===== config.mk =====
export PLATFORM = asap7
export DESIGN_NAME = select_sequencer
export DESIGN_NICKNAME = d
export VERILOG_FILES = /design/src/rtl/select_sequencer.sv
export SDC_FILE = /design/constraint.sdc
export NUM_CORES = 1
export LEC_CHECK = 0
export ABC_CLOCK_PERIOD_IN_PS = 400
export BUFFER_PORTS_ARGS = -buffer_cell BUFx2_ASAP7_75t_R
export CAP_MARGIN = 20
export CORE_MARGIN = 1.5
export CORE_UTILIZATION = 40
export CORNER = BC
export DETAILED_ROUTE_END_ITERATION = 8
export PLACE_DENSITY = 0.6
export SLEW_MARGIN = 10
export SYNTH_ARGS = -nofsm -noshare
export SYNTH_HDL_FRONTEND = slang
export SYNTH_SLANG_ARGS = --single-unit

===== constraint.sdc =====
# times in ps, capacitances in fF
create_clock -name clk -period 400 [get_ports clk]
set_input_delay 40 -clock clk [delete_from_list [all_inputs] [get_ports clk]]
set_output_delay 40 -clock clk [all_outputs]
set_load 2 [all_outputs]

===== src/rtl/select_sequencer.sv =====
// select_sequencer: scans a 2-to-4 decoder select pair {s1,s0} across channels,
// holding each channel for dwell+1 cycles, with stop/step/resume control.
// Optional feature macro: SELECT_SEQ_SKIP_EN adds skip_mask[3:0] to drop channels
// from the scan; an all-ones mask disables the sequencer.
module select_sequencer #(
    parameter int unsigned DWELL_W = 8
) (
    input  logic               clk,
    input  logic               rst,
    input  logic               start,
    input  logic               stop,
    input  logic               step,
    input  logic [DWELL_W-1:0] dwell,
`ifdef SELECT_SEQ_SKIP_EN
    input  logic [3:0]         skip_mask,
`endif
    output logic               s0,
    output logic               s1,
    output logic               valid,
    output logic               wrap,
    output logic               busy
);

    localparam int unsigned CH_W   = 2;
    localparam int unsigned N_CH   = 4;

    typedef enum logic [1:0] {
        ST_IDLE  = 2'd0,
        ST_RUN   = 2'd1,
        ST_PAUSE = 2'd2
    } state_t;

    state_t             r_state;
    logic [CH_W-1:0]    r_chan;
    logic [DWELL_W-1:0] r_cnt;
    logic               r_valid;
    logic               r_wrap;
    logic               r_busy;

    state_t             w_state_nxt;
    logic [CH_W-1:0]    w_chan_nxt;
    logic [DWELL_W-1:0] w_cnt_nxt;
    logic               w_valid_nxt;
    logic               w_wrap_nxt;
    logic               w_busy_nxt;

    logic [N_CH-1:0]    w_mask;
    logic               w_all_skip;
    logic [CH_W-1:0]    w_first_chan;
    logic [CH_W-1:0]    w_adv_chan;
    logic               w_adv_wrap;

    // Lowest channel not masked off (0 when every channel is masked).
    function automatic logic [CH_W-1:0] first_en(input logic [N_CH-1:0] mask);
        logic [CH_W-1:0] res;
        logic [CH_W-1:0] cand;
        logic            found;
        res   = '0;
        found = 1'b0;
        for (int k = 0; k < int'(N_CH); k++) begin
            cand = CH_W'(k);
            if (!found && !mask[cand]) begin
                res   = cand;
                found = 1'b1;
            end
        end
        return res;
    endfunction

    // Next enabled channel after cur in ascending wrap-around order.
    function automatic logic [CH_W-1:0] next_en(input logic [CH_W-1:0] cur,
                                                input logic [N_CH-1:0] mask);
        logic [CH_W-1:0] res;
        logic [CH_W-1:0] cand;
        logic            found;
        res   = cur;
        found = 1'b0;
        for (int k = 1; k <= int'(N_CH); k++) begin
            cand = CH_W'(int'(cur) + k);
            if (!found && !mask[cand]) begin
                res   = cand;
                found = 1'b1;
            end
        end
        return res;
    endfunction

`ifdef SELECT_SEQ_SKIP_EN
    assign w_mask = skip_mask;
`else
    assign w_mask = 4'b0000;
`endif

    assign w_all_skip   = &w_mask;
    assign w_first_chan = first_en(w_mask);
    assign w_adv_chan   = next_en(r_chan, w_mask);
    assign w_adv_wrap   = (w_adv_chan <= r_chan);

    // Next-state and next-output computation.
    always_comb begin
        w_state_nxt = r_state;
        w_chan_nxt  = r_chan;
        w_cnt_nxt   = r_cnt;
        w_valid_nxt = r_valid;
        w_wrap_nxt  = 1'b0;

        unique case (r_state)
            ST_IDLE: begin
                if (start && !w_all_skip) begin
                    w_state_nxt = ST_RUN;
                    w_chan_nxt  = w_first_chan;
                    w_cnt_nxt   = dwell;
                    w_valid_nxt = 1'b1;
                end
            end
            ST_RUN: begin
                if (w_all_skip) begin
                    w_state_nxt = ST_IDLE;
                    w_chan_nxt  = '0;
                    w_cnt_nxt   = '0;
                    w_valid_nxt = 1'b0;
                end else if (stop) begin
                    w_state_nxt = ST_PAUSE;
                end else if (r_cnt != '0) begin
                    w_cnt_nxt = r_cnt - DWELL_W'(1);
                end else begin
                    w_chan_nxt = w_adv_chan;
                    w_cnt_nxt  = dwell;
                    w_wrap_nxt = w_adv_wrap;
                end
            end
            ST_PAUSE: begin
                if (w_all_skip) begin
                    w_state_nxt = ST_IDLE;
                    w_chan_nxt  = '0;
                    w_cnt_nxt   = '0;
                    w_valid_nxt = 1'b0;
                end else if (stop) begin
                    w_state_nxt = ST_PAUSE;
                end else if (start) begin
                    w_state_nxt = ST_RUN;
                end else if (step) begin
                    w_chan_nxt = w_adv_chan;
                    w_cnt_nxt  = dwell;
                    w_wrap_nxt = w_adv_wrap;
                end
            end
            default: begin
                w_state_nxt = ST_IDLE;
                w_chan_nxt  = '0;
                w_cnt_nxt   = '0;
                w_valid_nxt = 1'b0;
            end
        endcase

        w_busy_nxt = (w_state_nxt != ST_IDLE);
    end

    // State and registered outputs; synchronous reset overrides everything.
    always_ff @(posedge clk) begin
        if (rst) begin
            r_state <= ST_IDLE;
            r_chan  <= '0;
            r_cnt   <= '0;
            r_valid <= 1'b0;
            r_wrap  <= 1'b0;
            r_busy  <= 1'b0;
        end else begin
            r_state <= w_state_nxt;
            r_chan  <= w_chan_nxt;
            r_cnt   <= w_cnt_nxt;
            r_valid <= w_valid_nxt;
            r_wrap  <= w_wrap_nxt;
            r_busy  <= w_busy_nxt;
        end
    end

    assign s0    = r_chan[0];
    assign s1    = r_chan[1];
    assign valid = r_valid;
    assign wrap  = r_wrap;
    assign busy  = r_busy;

endmodule


==> results.sh, run 1 <==
export IMPL_grt_first_pass_wirelength_um=433
export IMPL_syn_nets=124
export IMPL_whs_ps=33.1
export IMPL_gp_congestion=0.479
export IMPL_finalClockSkew_ps=2.13
export IMPL_nets=138
export IMPL_sequentialPowerShare_pct=45.2
export IMPL_insertion_delay_ps=32
export IMPL_cap_violations=0
export IMPL_netlist_area_sq_um=13.9
export IMPL_arrival_ps=240
export IMPL_grt_usage_pct=4.23
export IMPL_stdcell_count=166
export IMPL_dp_hpwl_um=192
export IMPL_design_die_area_sq_um=79.0
export IMPL_drive_gt1_share_pct=41.1
export IMPL_die_x_um=8.89
export IMPL_yosys_warnings=1
export IMPL_swShare_pct=32.8
export IMPL_drt_iter0_markers=32
export IMPL_vias_per_cell=6.31
export IMPL_synth_top_cell_area_share_pct=31.5
export IMPL_tightest_slew_ps=72.6
export IMPL_cp_end_kind="flip-flop"
export IMPL_period_share_pct=52.1
export IMPL_min_period_ps=208
export IMPL_wl_um=266
export IMPL_clkTransAtPathRegs_ps=21
export IMPL_stdcell_area_sq_um=15.7
export IMPL_ctsResizeCount=0
export IMPL_multi_input_area_sq_um=7.84
export IMPL_hp_class="in -> reg"
export IMPL_critPathKind="reg -> reg"
export IMPL_power_leakage_nw=9.06
export IMPL_p_total_mw=0.159
export IMPL_grt_pass1_vias=1011
export IMPL_p_int_mw=0.107
export IMPL_cts_htree_levels=1
export IMPL_fin_util_pct=47.6
export IMPL_fin_ws_ps=192
export IMPL_finalSetupViolations=0
export IMPL_postCtsSetupRepairBufs=0
export IMPL_synthCells=111
export IMPL_relSlewSlack_pct=77.3
export IMPL_required_ps=432
export IMPL_p_clk_share_pct=20.5
export IMPL_setup_tns_ps=0
export IMPL_ys_ff_latch=15
export IMPL_peakVddDrop_mv=4.82
export IMPL_final_fill_count=192
export IMPL_core_area_sq_um=33.1
export IMPL_wl_per_cell_um=1.60
export IMPL_place_area_sq_um=15.5
export IMPL_dp_slack_ps=187
export IMPL_combPwrFrac_pct=34.3
export IMPL_power_switching_mw=0.0520
export IMPL_grt_ovfl_total=0
export IMPL_status="finished, final reports clean"
export IMPL_rsz0062_at_grt="false"
export IMPL_hold_buffers=0
export IMPL_seq_area_frac_synth_pct=31.5
export IMPL_power_density_nw_per_um2=10100
export IMPL_drv_slew=0
export IMPL_yosysUniqueCellTypes=29
export IMPL_syn_to_final_growth_pct=13.4
export IMPL_final_seq_area_sq_um=4.37
export IMPL_syn_avg_cell_area_sq_um=0.125
export IMPL_firstDrtPassIters=2
export IMPL_io_pin_count=18
export IMPL_row_count=21
export IMPL_finalHoldViolations=0
export IMPL_cts_buffers=3
export IMPL_cts_root_buf="BUFx2"
export IMPL_num_vias=1047
export IMPL_critPathLaunchType="flip-flop"
export IMPL_cts_tree="done"
export IMPL_antenna_cells=0
export IMPL_start_util_pct=42.0
export IMPL_synth_area_leaders="DFFHQNx1 (32%), OA211x2 (10%), INVx1 (5.0%)"
export IMPL_grt_start_max_net_pins=17
export IMPL_drtAntennaViolNets=0
export IMPL_synth_top_cell_by_area="DFFHQNx1"
export IMPL_drc=0
export IMPL_fmax_mhz=4800
export IMPL_numClockSinks=15
export IMPL_clockBufferDepth=2
export IMPL_die_y_um=8.89
export IMPL_io_buffer_count=17
export IMPL_crit_fanout=13
export IMPL_dp_cells=162
[area by class of cell]
| cell class | count | area share (%) |
|---|---|---|
| timing repair buffer | 17 | 7.87 |
| inverter | 17 | 4.91 |
| tap | 42 | 7.78 |
| clock buffer | 4 | 1.85 |
| multi-input combinational | 71 | 49.8 |
| sequential | 15 | 27.8 |
[cells in the mapped netlist, drive strengths merged]
cell type / n
OR3: 2
AND4: 5
AND2: 5
BUF: 8
OA21: 2
AO22: 1
AO221: 4
NAND3: 1
OR2: 2
AND5: 1
XOR2: 1
AO21: 7
AOI21: 2
OA211: 12
NOR2: 3
INV: 17
XNOR2: 2
AO32: 4
AO33: 2
AND3: 6
NAND2: 7
OR4: 2
DFFHQN: 15
[cells by family (layout without fill, tap and decap cells)]
family / count (synthesis) / after routing / synth area share (%)
DFF: 15 / 15 / 31.5
xor gates and xnor gates: 3 / 3 / 3.47
buffers and inverters: 25 / 38 / 12.0
and+or+nand+nor: 34 / 34 / 24.7
AOI/OAI and AO/OA: 34 / 34 / 28.4
[power groups by stage]
stage          combinational [mW]  sequential [mW]  clock [mW]
2_1_floorplan              0.0546           0.0697           0
3_3_place_gp               0.0537           0.0738           0
3_5_place_dp               0.0542           0.0739           0
4_1_cts                    0.0545           0.0717      0.0329
5_1_grt                    0.0566           0.0724      0.0342
6_report                   0.0543           0.0717      0.0326
[placed cells by master (no fill, tap or decap)]
cell type	instances
AND4x1	4
OA21x2	2
XOR2x2	1
NOR2x1	3
AO21x2	1
OR4x1	2
AO33x2	2
DFFHQNx1	15
OR3x1	2
NAND3x1	1
AND3x1	6
AO221x1	4
INVx3	1
AND2x2	4
NAND2x1	7
BUFx2	21
AOI21x1	2
AO21x1	6
INVx1	16
OR2x2	2
AO32x1	4
AO22x1	1
OA211x2	12
AND4x2	1
AND5x2	1
XNOR2x2	2
AND2x4	1
[critical path, cell delays in order (launching register included)]
cell,delay (ps)
DFFHQNx1,64
INVx1,20
OR3x1,28
AND3x1,39
AO221x1,30
OA211x2,25
[sequential cells by signal (all words and copies together), names as in the netlist]
| register | flops |
|---|---|
| wrap | 1 |
| valid | 1 |
| r_state | 2 |
| busy | 1 |
| r_chan | 2 |
| r_cnt | 8 |
[path summary, 6_finish.rpt]
path,start,slack [ps],cells past startpoint,endpoint
max,r_state[1],192,5,r_cnt[4]
min,dwell[7],33,3,r_cnt[7]
max reg2reg,r_state[1],192,5,r_cnt[4]
min reg2reg,r_cnt[7],55,2,r_cnt[7]
[per-layer routing]
metal / GRT usage (%) / routed length, um
M2: 9.01 / 106
M6: 0 / 0
M7: 0 / 0
M4: 2.10 / 23
M3: 8.24 / 125
M5: 1.29 / 10
Power figures use the tool's default switching activity.
==> inputs of run 2 (changes only) <==
Settings changed: ABC_CLOCK_PERIOD_IN_PS 400 to 190, PLACE_DENSITY 0.6 to 0.62.
Clock period 400 ps to 190 ps, I/O delays scaled along.
==> run 2 against run 1 <==
Compared with the run above:
- worst hold slack got worse by 21 ps
- worst setup slack got worse by 180 ps
- sequential power grew 99%
- utilization grew 2.9 points
- power is 120% higher
- wire length increased by 4.1%
- critical path type unchanged
==> results.sh, run 2 (same netlist as run 1, synthesis figures left out) <==
export IMPL_final_seq_area_sq_um=4.37
export IMPL_drt_iter0_markers=30
export IMPL_crit_fanout=7
export IMPL_min_period_ps=175
export IMPL_cts_htree_levels=1
export IMPL_clockBufferDepth=2
export IMPL_grt_start_max_net_pins=17
export IMPL_io_pin_count=18
export IMPL_finalClockSkew_ps=2.11
export IMPL_cp_slowest_cell="DFFHQNx1"
export IMPL_core_area_sq_um=33.1
export IMPL_cpLargestDelayFamily="simple AND/OR/NAND/NOR gates"
export IMPL_wl_per_cell_um=1.56
export IMPL_arrival_ps=200
export IMPL_ctsResizeCount=0
export IMPL_whs_ps=12.5
export IMPL_wl_m3_um=130
export IMPL_largest_reg_flops=8
export IMPL_die_x_um=8.89
export IMPL_status="finished, final reports clean"
export IMPL_routedLengthm2_um=109
export IMPL_tightest_slew_ps=68.8
export IMPL_die_y_um=8.89
export IMPL_row_count=21
export IMPL_path_cells="INVx3, OR3x1, AND3x1, BUFx3, NAND2x1, OA211x2"
export IMPL_mostFrequentLayoutCells="BUFx2 (21), INVx1 (16), DFFHQNx1 (15)"
export IMPL_grt_ovfl_total=0
export IMPL_dp_cells=173
export IMPL_hp_class="in -> reg"
export IMPL_cts_root_buf="BUFx2"
export IMPL_postCtsSetupRepairBufs=0
export IMPL_reg_top3="r_cnt x8, r_chan x2, r_state x2"
export IMPL_cap_violations=0
export IMPL_drc=0
export IMPL_nets=149
export IMPL_gp_congestion=0.483
export IMPL_drive_gt1_share_pct=45.9
export IMPL_fmax_mhz=5720
export IMPL_vias_per_cell=6.22
export IMPL_dp_hpwl_um=226
export IMPL_stdcell_count=177
export IMPL_drtAntennaViolNets=0
export IMPL_crit_buf_inv=2
export IMPL_relSlewSlack_pct=78.5
export IMPL_max_stage_delay_ps=54
export IMPL_p_total_mw=0.346
export IMPL_insertion_delay_ps=32
export IMPL_critPathKind="reg -> reg"
export IMPL_grt_pass1_vias=967
export IMPL_io_buffer_count=17
export IMPL_multi_input_area_sq_um=7.84
export IMPL_grt_first_pass_wirelength_um=438
export IMPL_rsz0062_at_grt="false"
export IMPL_clkTransAtPathRegs_ps=21
export IMPL_firstDrtPassIters=3
export IMPL_antenna_cells=0
export IMPL_route_m4_wl_um=29
export IMPL_design_die_area_sq_um=79.0
export IMPL_final_common_cell="BUFx2"
export IMPL_numClockSinks=15
export IMPL_critPathLaunchType="flip-flop"
export IMPL_finalHoldViolations=0
export IMPL_hold_buffers=0
export IMPL_cp_end_kind="flip-flop"
export IMPL_start_util_pct=42.0
export IMPL_final_fill_count=187
export IMPL_power_leakage_nw=10.2
export IMPL_wl_um=277
export IMPL_num_vias=1101
export IMPL_cts_tree="done"
export IMPL_syn_to_final_growth_pct=20.4
export IMPL_finalSetupViolations=0
export IMPL_setup_tns_ps=0
export IMPL_peakVddDrop_mv=8.43
export IMPL_period_share_pct=92.1
export IMPL_highest_layer="M5"
export IMPL_required_ps=215
export IMPL_power_density_nw_per_um2=20700
export IMPL_drv_slew=0
export IMPL_grt_usage_pct=4.33
export IMPL_cts_buffers=3
export IMPL_regMostFlops="r_cnt"
==> run 2: where the power goes <==
part	total, mW	switching (mW)	internal, mW
Clock	0.0680	0.0398	0.0281
Sequential	0.143	0.00886	0.134
Combinational	0.135	0.0627	0.0725
==> run 2: stage by stage <==
stage                     cell area, sq um  utilization [%]  setup slack [ps]
after floorplan                       13.9                -              10.1
after global placement                16.4             49.6              15.6
after detailed placement              16.4             49.6              13.2
after CTS                             16.7             50.5              15.6
after global routing                  16.7             50.5              10.8
final                                 16.7             50.5              15.0
==> run 2: final timing paths <==
kind,from,end,slack (ps),cells after the start
max reg2reg,r_state[0],r_cnt[0],15,6
min reg2reg,r_chan[1],r_chan[1],55,2
max,r_state[0],r_cnt[0],15,6
min,dwell[7],r_cnt[7],13,3
==> run 2: area by class of cell <==
type | count | area share, %
multi-input cells | 71 | 46.9
flip-flops and latches | 15 | 26.2
repair buffers | 28 | 13.2
well taps | 42 | 7.33
inverters | 17 | 4.62
clock buffers | 4 | 1.75
==> run 2: worst register-to-register path, stage delays in order (launching register included) <==
cell and delay (ps):
DFFHQNx1 54, INVx3 12, OR3x1 25, AND3x1 24
BUFx3 24, NAND2x1 9, OA211x2 20
==> run 2: layer usage <==
layer  vias to the layer above  global-route usage [%]
M5                           0                    1.35
M3                          58                    8.24
M6                           0                       0
M4                          12                    1.73
M2                         581                    9.81
M1                         450                       -
M7                           -                       0
==> inputs of run 3 (changes only) <==
Settings changed: ABC_AREA set to 1, PLACE_DENSITY 0.62 to 0.61.
==> run 3 against run 2 <==
Compared with the run above:
- design area increased by 13%
- clock power increased by 47%
- worst hold slack got worse by 12 ps
- area after synthesis increased by 12%
- die area increased by 7.7%
- utilization increased by 0.78 points
- fmax decreased by 5.2%
- critical path depth increased by 2
- sequential share of layout area decreased by 3.0 points
- global-route usage decreased by 0.44 points
- critical endpoint is now r_cnt[2]
- largest cell class unchanged
==> results.sh, run 3 <==
export IMPL_status="finished, final reports clean"
export IMPL_routedLengthm2_um=100
export IMPL_drv_slew=0
export IMPL_netlist_area_sq_um=15.5
export IMPL_design_die_area_sq_um=85.1
export IMPL_firstDrtPassIters=2
export IMPL_grt_start_max_net_pins=11
export IMPL_antenna_cells=0
export IMPL_reg2reg_from="r_state[0]"
export IMPL_syn_nets=139
export IMPL_critPathLaunchType="flip-flop"
export IMPL_critPathKind="reg -> reg"
export IMPL_syn_avg_cell_area_sq_um=0.123
export IMPL_gp_congestion=0.483
export IMPL_core_area_sq_um=36.9
export IMPL_finalSetupViolations=0
export IMPL_seq_area_frac_synth_pct=28.2
export IMPL_drt_iter0_markers=14
export IMPL_io_pin_count=18
export IMPL_largest_reg_flops=8
export IMPL_ff2ff_setup_slack_ps=5
export IMPL_path_cells="INVx4, NAND2x2, AND2x4, NOR2x2, NOR2x2, BUFx6f, OA21x2, AOI21x1"
export IMPL_cts_root_buf="BUFx2"
export IMPL_grt_usage_pct=3.89
export IMPL_drive_gt1_share_pct=39.6
export IMPL_row_count=22
export IMPL_syn_to_final_growth_pct=22.0
export IMPL_yosysUniqueCellTypes=23
export IMPL_cts_tree="done"
export IMPL_synth_top_cell_by_area="DFFHQNx1"
export IMPL_synthAdderAreaFrac_pct=0
export IMPL_p_total_mw=0.477
export IMPL_cap_violations=0
export IMPL_crit_fanout=10
export IMPL_cts_htree_levels=1
export IMPL_cp_common_cell="NOR2x2"
export IMPL_synth_area_leaders="DFFHQNx1 (28%), NAND2x1 (11%), AOI21x1 (11%)"
export IMPL_grt_first_pass_wirelength_um=438
export IMPL_max_stage_delay_ps=55
export IMPL_nets=168
export IMPL_fmax_mhz=5420
export IMPL_ys_ff_latch=15
export IMPL_numClockSinks=15
export IMPL_synth_compound_area_share_pct=25.2
export IMPL_mostFrequentLayoutCells="BUFx2 (24), INVx1 (20), NAND2x1 (20)"
export IMPL_relSlewSlack_pct=86.3
export IMPL_start_util_pct=42.1
export IMPL_yosys_area_share_simple_pct=32.8
export IMPL_die_x_um=9.23
export IMPL_vias_per_cell=5.45
export IMPL_drtAntennaViolNets=0
export IMPL_hp_class="in -> reg"
export IMPL_min_period_ps=185
export IMPL_cts_buffers=3
export IMPL_period_share_pct=97.2
export IMPL_yosys_warnings=1
export IMPL_die_y_um=9.23
export IMPL_num_vias=1080
export IMPL_io_buffer_count=17
export IMPL_synthCells=126
export IMPL_final_fill_count=204
export IMPL_rsz0062_at_grt="false"
export IMPL_route_m4_wl_um=22
export IMPL_setup_tns_ps=0
export IMPL_async_flop_share_pct=0
export IMPL_wl_m3_um=120
export IMPL_finalClockSkew_ps=1.96
export IMPL_clkTransAtPathRegs_ps=22
export IMPL_power_density_nw_per_um2=25200
export IMPL_insertion_delay_ps=33
export IMPL_wl_per_cell_um=1.26
export IMPL_finalHoldViolations=0
export IMPL_synth_top_cell_area_share_pct=28.2
export IMPL_hp_start="dwell[4]"
export IMPL_cp_end_kind="flip-flop"
export IMPL_synthTopCellsByCount="INVx1 (20), NAND2x1 (20), DFFHQNx1 (15), AOI21x1 (14), OA21x2 (12)"
export IMPL_cp_slowest_cell="DFFHQNx1"
export IMPL_grt_pass1_vias=1073
export IMPL_final_common_cell="BUFx2"
export IMPL_clockBufferDepth=2
export IMPL_startpoint="r_state[0]"
export IMPL_required_ps=215
export IMPL_power_leakage_nw=11.1
export IMPL_synth_comb_area_leader="simple AND/OR/NAND/NOR gates"
export IMPL_tightest_slew_ps=43.9
export IMPL_reg_top3="r_cnt x8, r_chan x2, r_state x2"
export IMPL_wl_um=250
export IMPL_synth_xor_area_share_pct=4.14
export IMPL_drc=0
export IMPL_arrival_ps=209
export IMPL_dp_hpwl_um=208
export IMPL_regMostFlops="r_cnt"
export IMPL_grt_ovfl_total=0
export IMPL_synth_flop_cell="DFFHQNx1"
export IMPL_peakVddDrop_mv=5.56
run 3: area by class of cell:
type,instances,area [sq um],share of cell area (%)
multi-input combinational,85,9.64,50.9
tap,44,1.28,6.78
sequential,15,4.39,23.2
timing repair buffer,26,2.03,10.7
clock buffer,4,0.452,2.39
inverter,24,1.14,6.01
run 3: worst max-delay path, delay by kind of cell (launching register included):
family / cells / cell delay, ps
compound gates: 2 / 22
buf+inv: 2 / 35
flops: 1 / 55
simple gates: 4 / 59
run 3: timing repair:
| action | CTS | global route |
|---|---|---|
| gates resized for setup | 0 | 1 |
| endpoints found under the setup margin | 0 | 2 |
| hold endpoints to repair | 5 | 1 |
| hold buffers | 3 | 1 |
| setup buffers | 0 | 0 |
run 3: kinds of logic after synthesis:
logic type	count (synthesis)
xor gates and xnor gates	4
buffers and inverters	26
AOI/OAI and AO/OA	35
DFF	15
and+or+nand+nor	46
run 3: routing by layer:
| layer | GRT usage, % | vias up | share of wire, % |
|---|---|---|---|
| M5 | 1.47 | 0 | 3.2 |
| M1 | - | 454 | - |
| M6 | 0 | 0 | 0 |
| M7 | 0 | - | 0 |
| M4 | 1.46 | 12 | 8.8 |
| M3 | 7.56 | 50 | 48 |
| M2 | 8.40 | 564 | 40 |
run 3: final timing paths:
check	depth (start not counted)	end
worst max-delay path	8	r_cnt[2]
worst min-delay path	3	r_cnt[4]
worst max register to register	8	r_cnt[2]
worst min register to register	3	r_cnt[7]
run 3: per-stage QoR:
stage	setup WS, ps	utilization [%]	hold slack, ps	area [sq um]	cells
after floorplan	17.7	-	13.7	15.5	126
after detailed placement	4.75	49.2	31.4	18.2	190
after global routing	0.856	51.3	0.260	18.9	198
final	5.35	51.3	0.319	18.9	198
after global placement	7.17	49.2	31.0	18.2	190
after CTS	4.89	51.1	0.0525	18.8	197
run 3: power by group:
| part | switching [mW] | internal (mW) |
|---|---|---|
| sequential | 0.0164 | 0.143 |
| clock | 0.0429 | 0.0568 |
| combinational | 0.127 | 0.0916 |
| total | 0.186 | 0.291 |
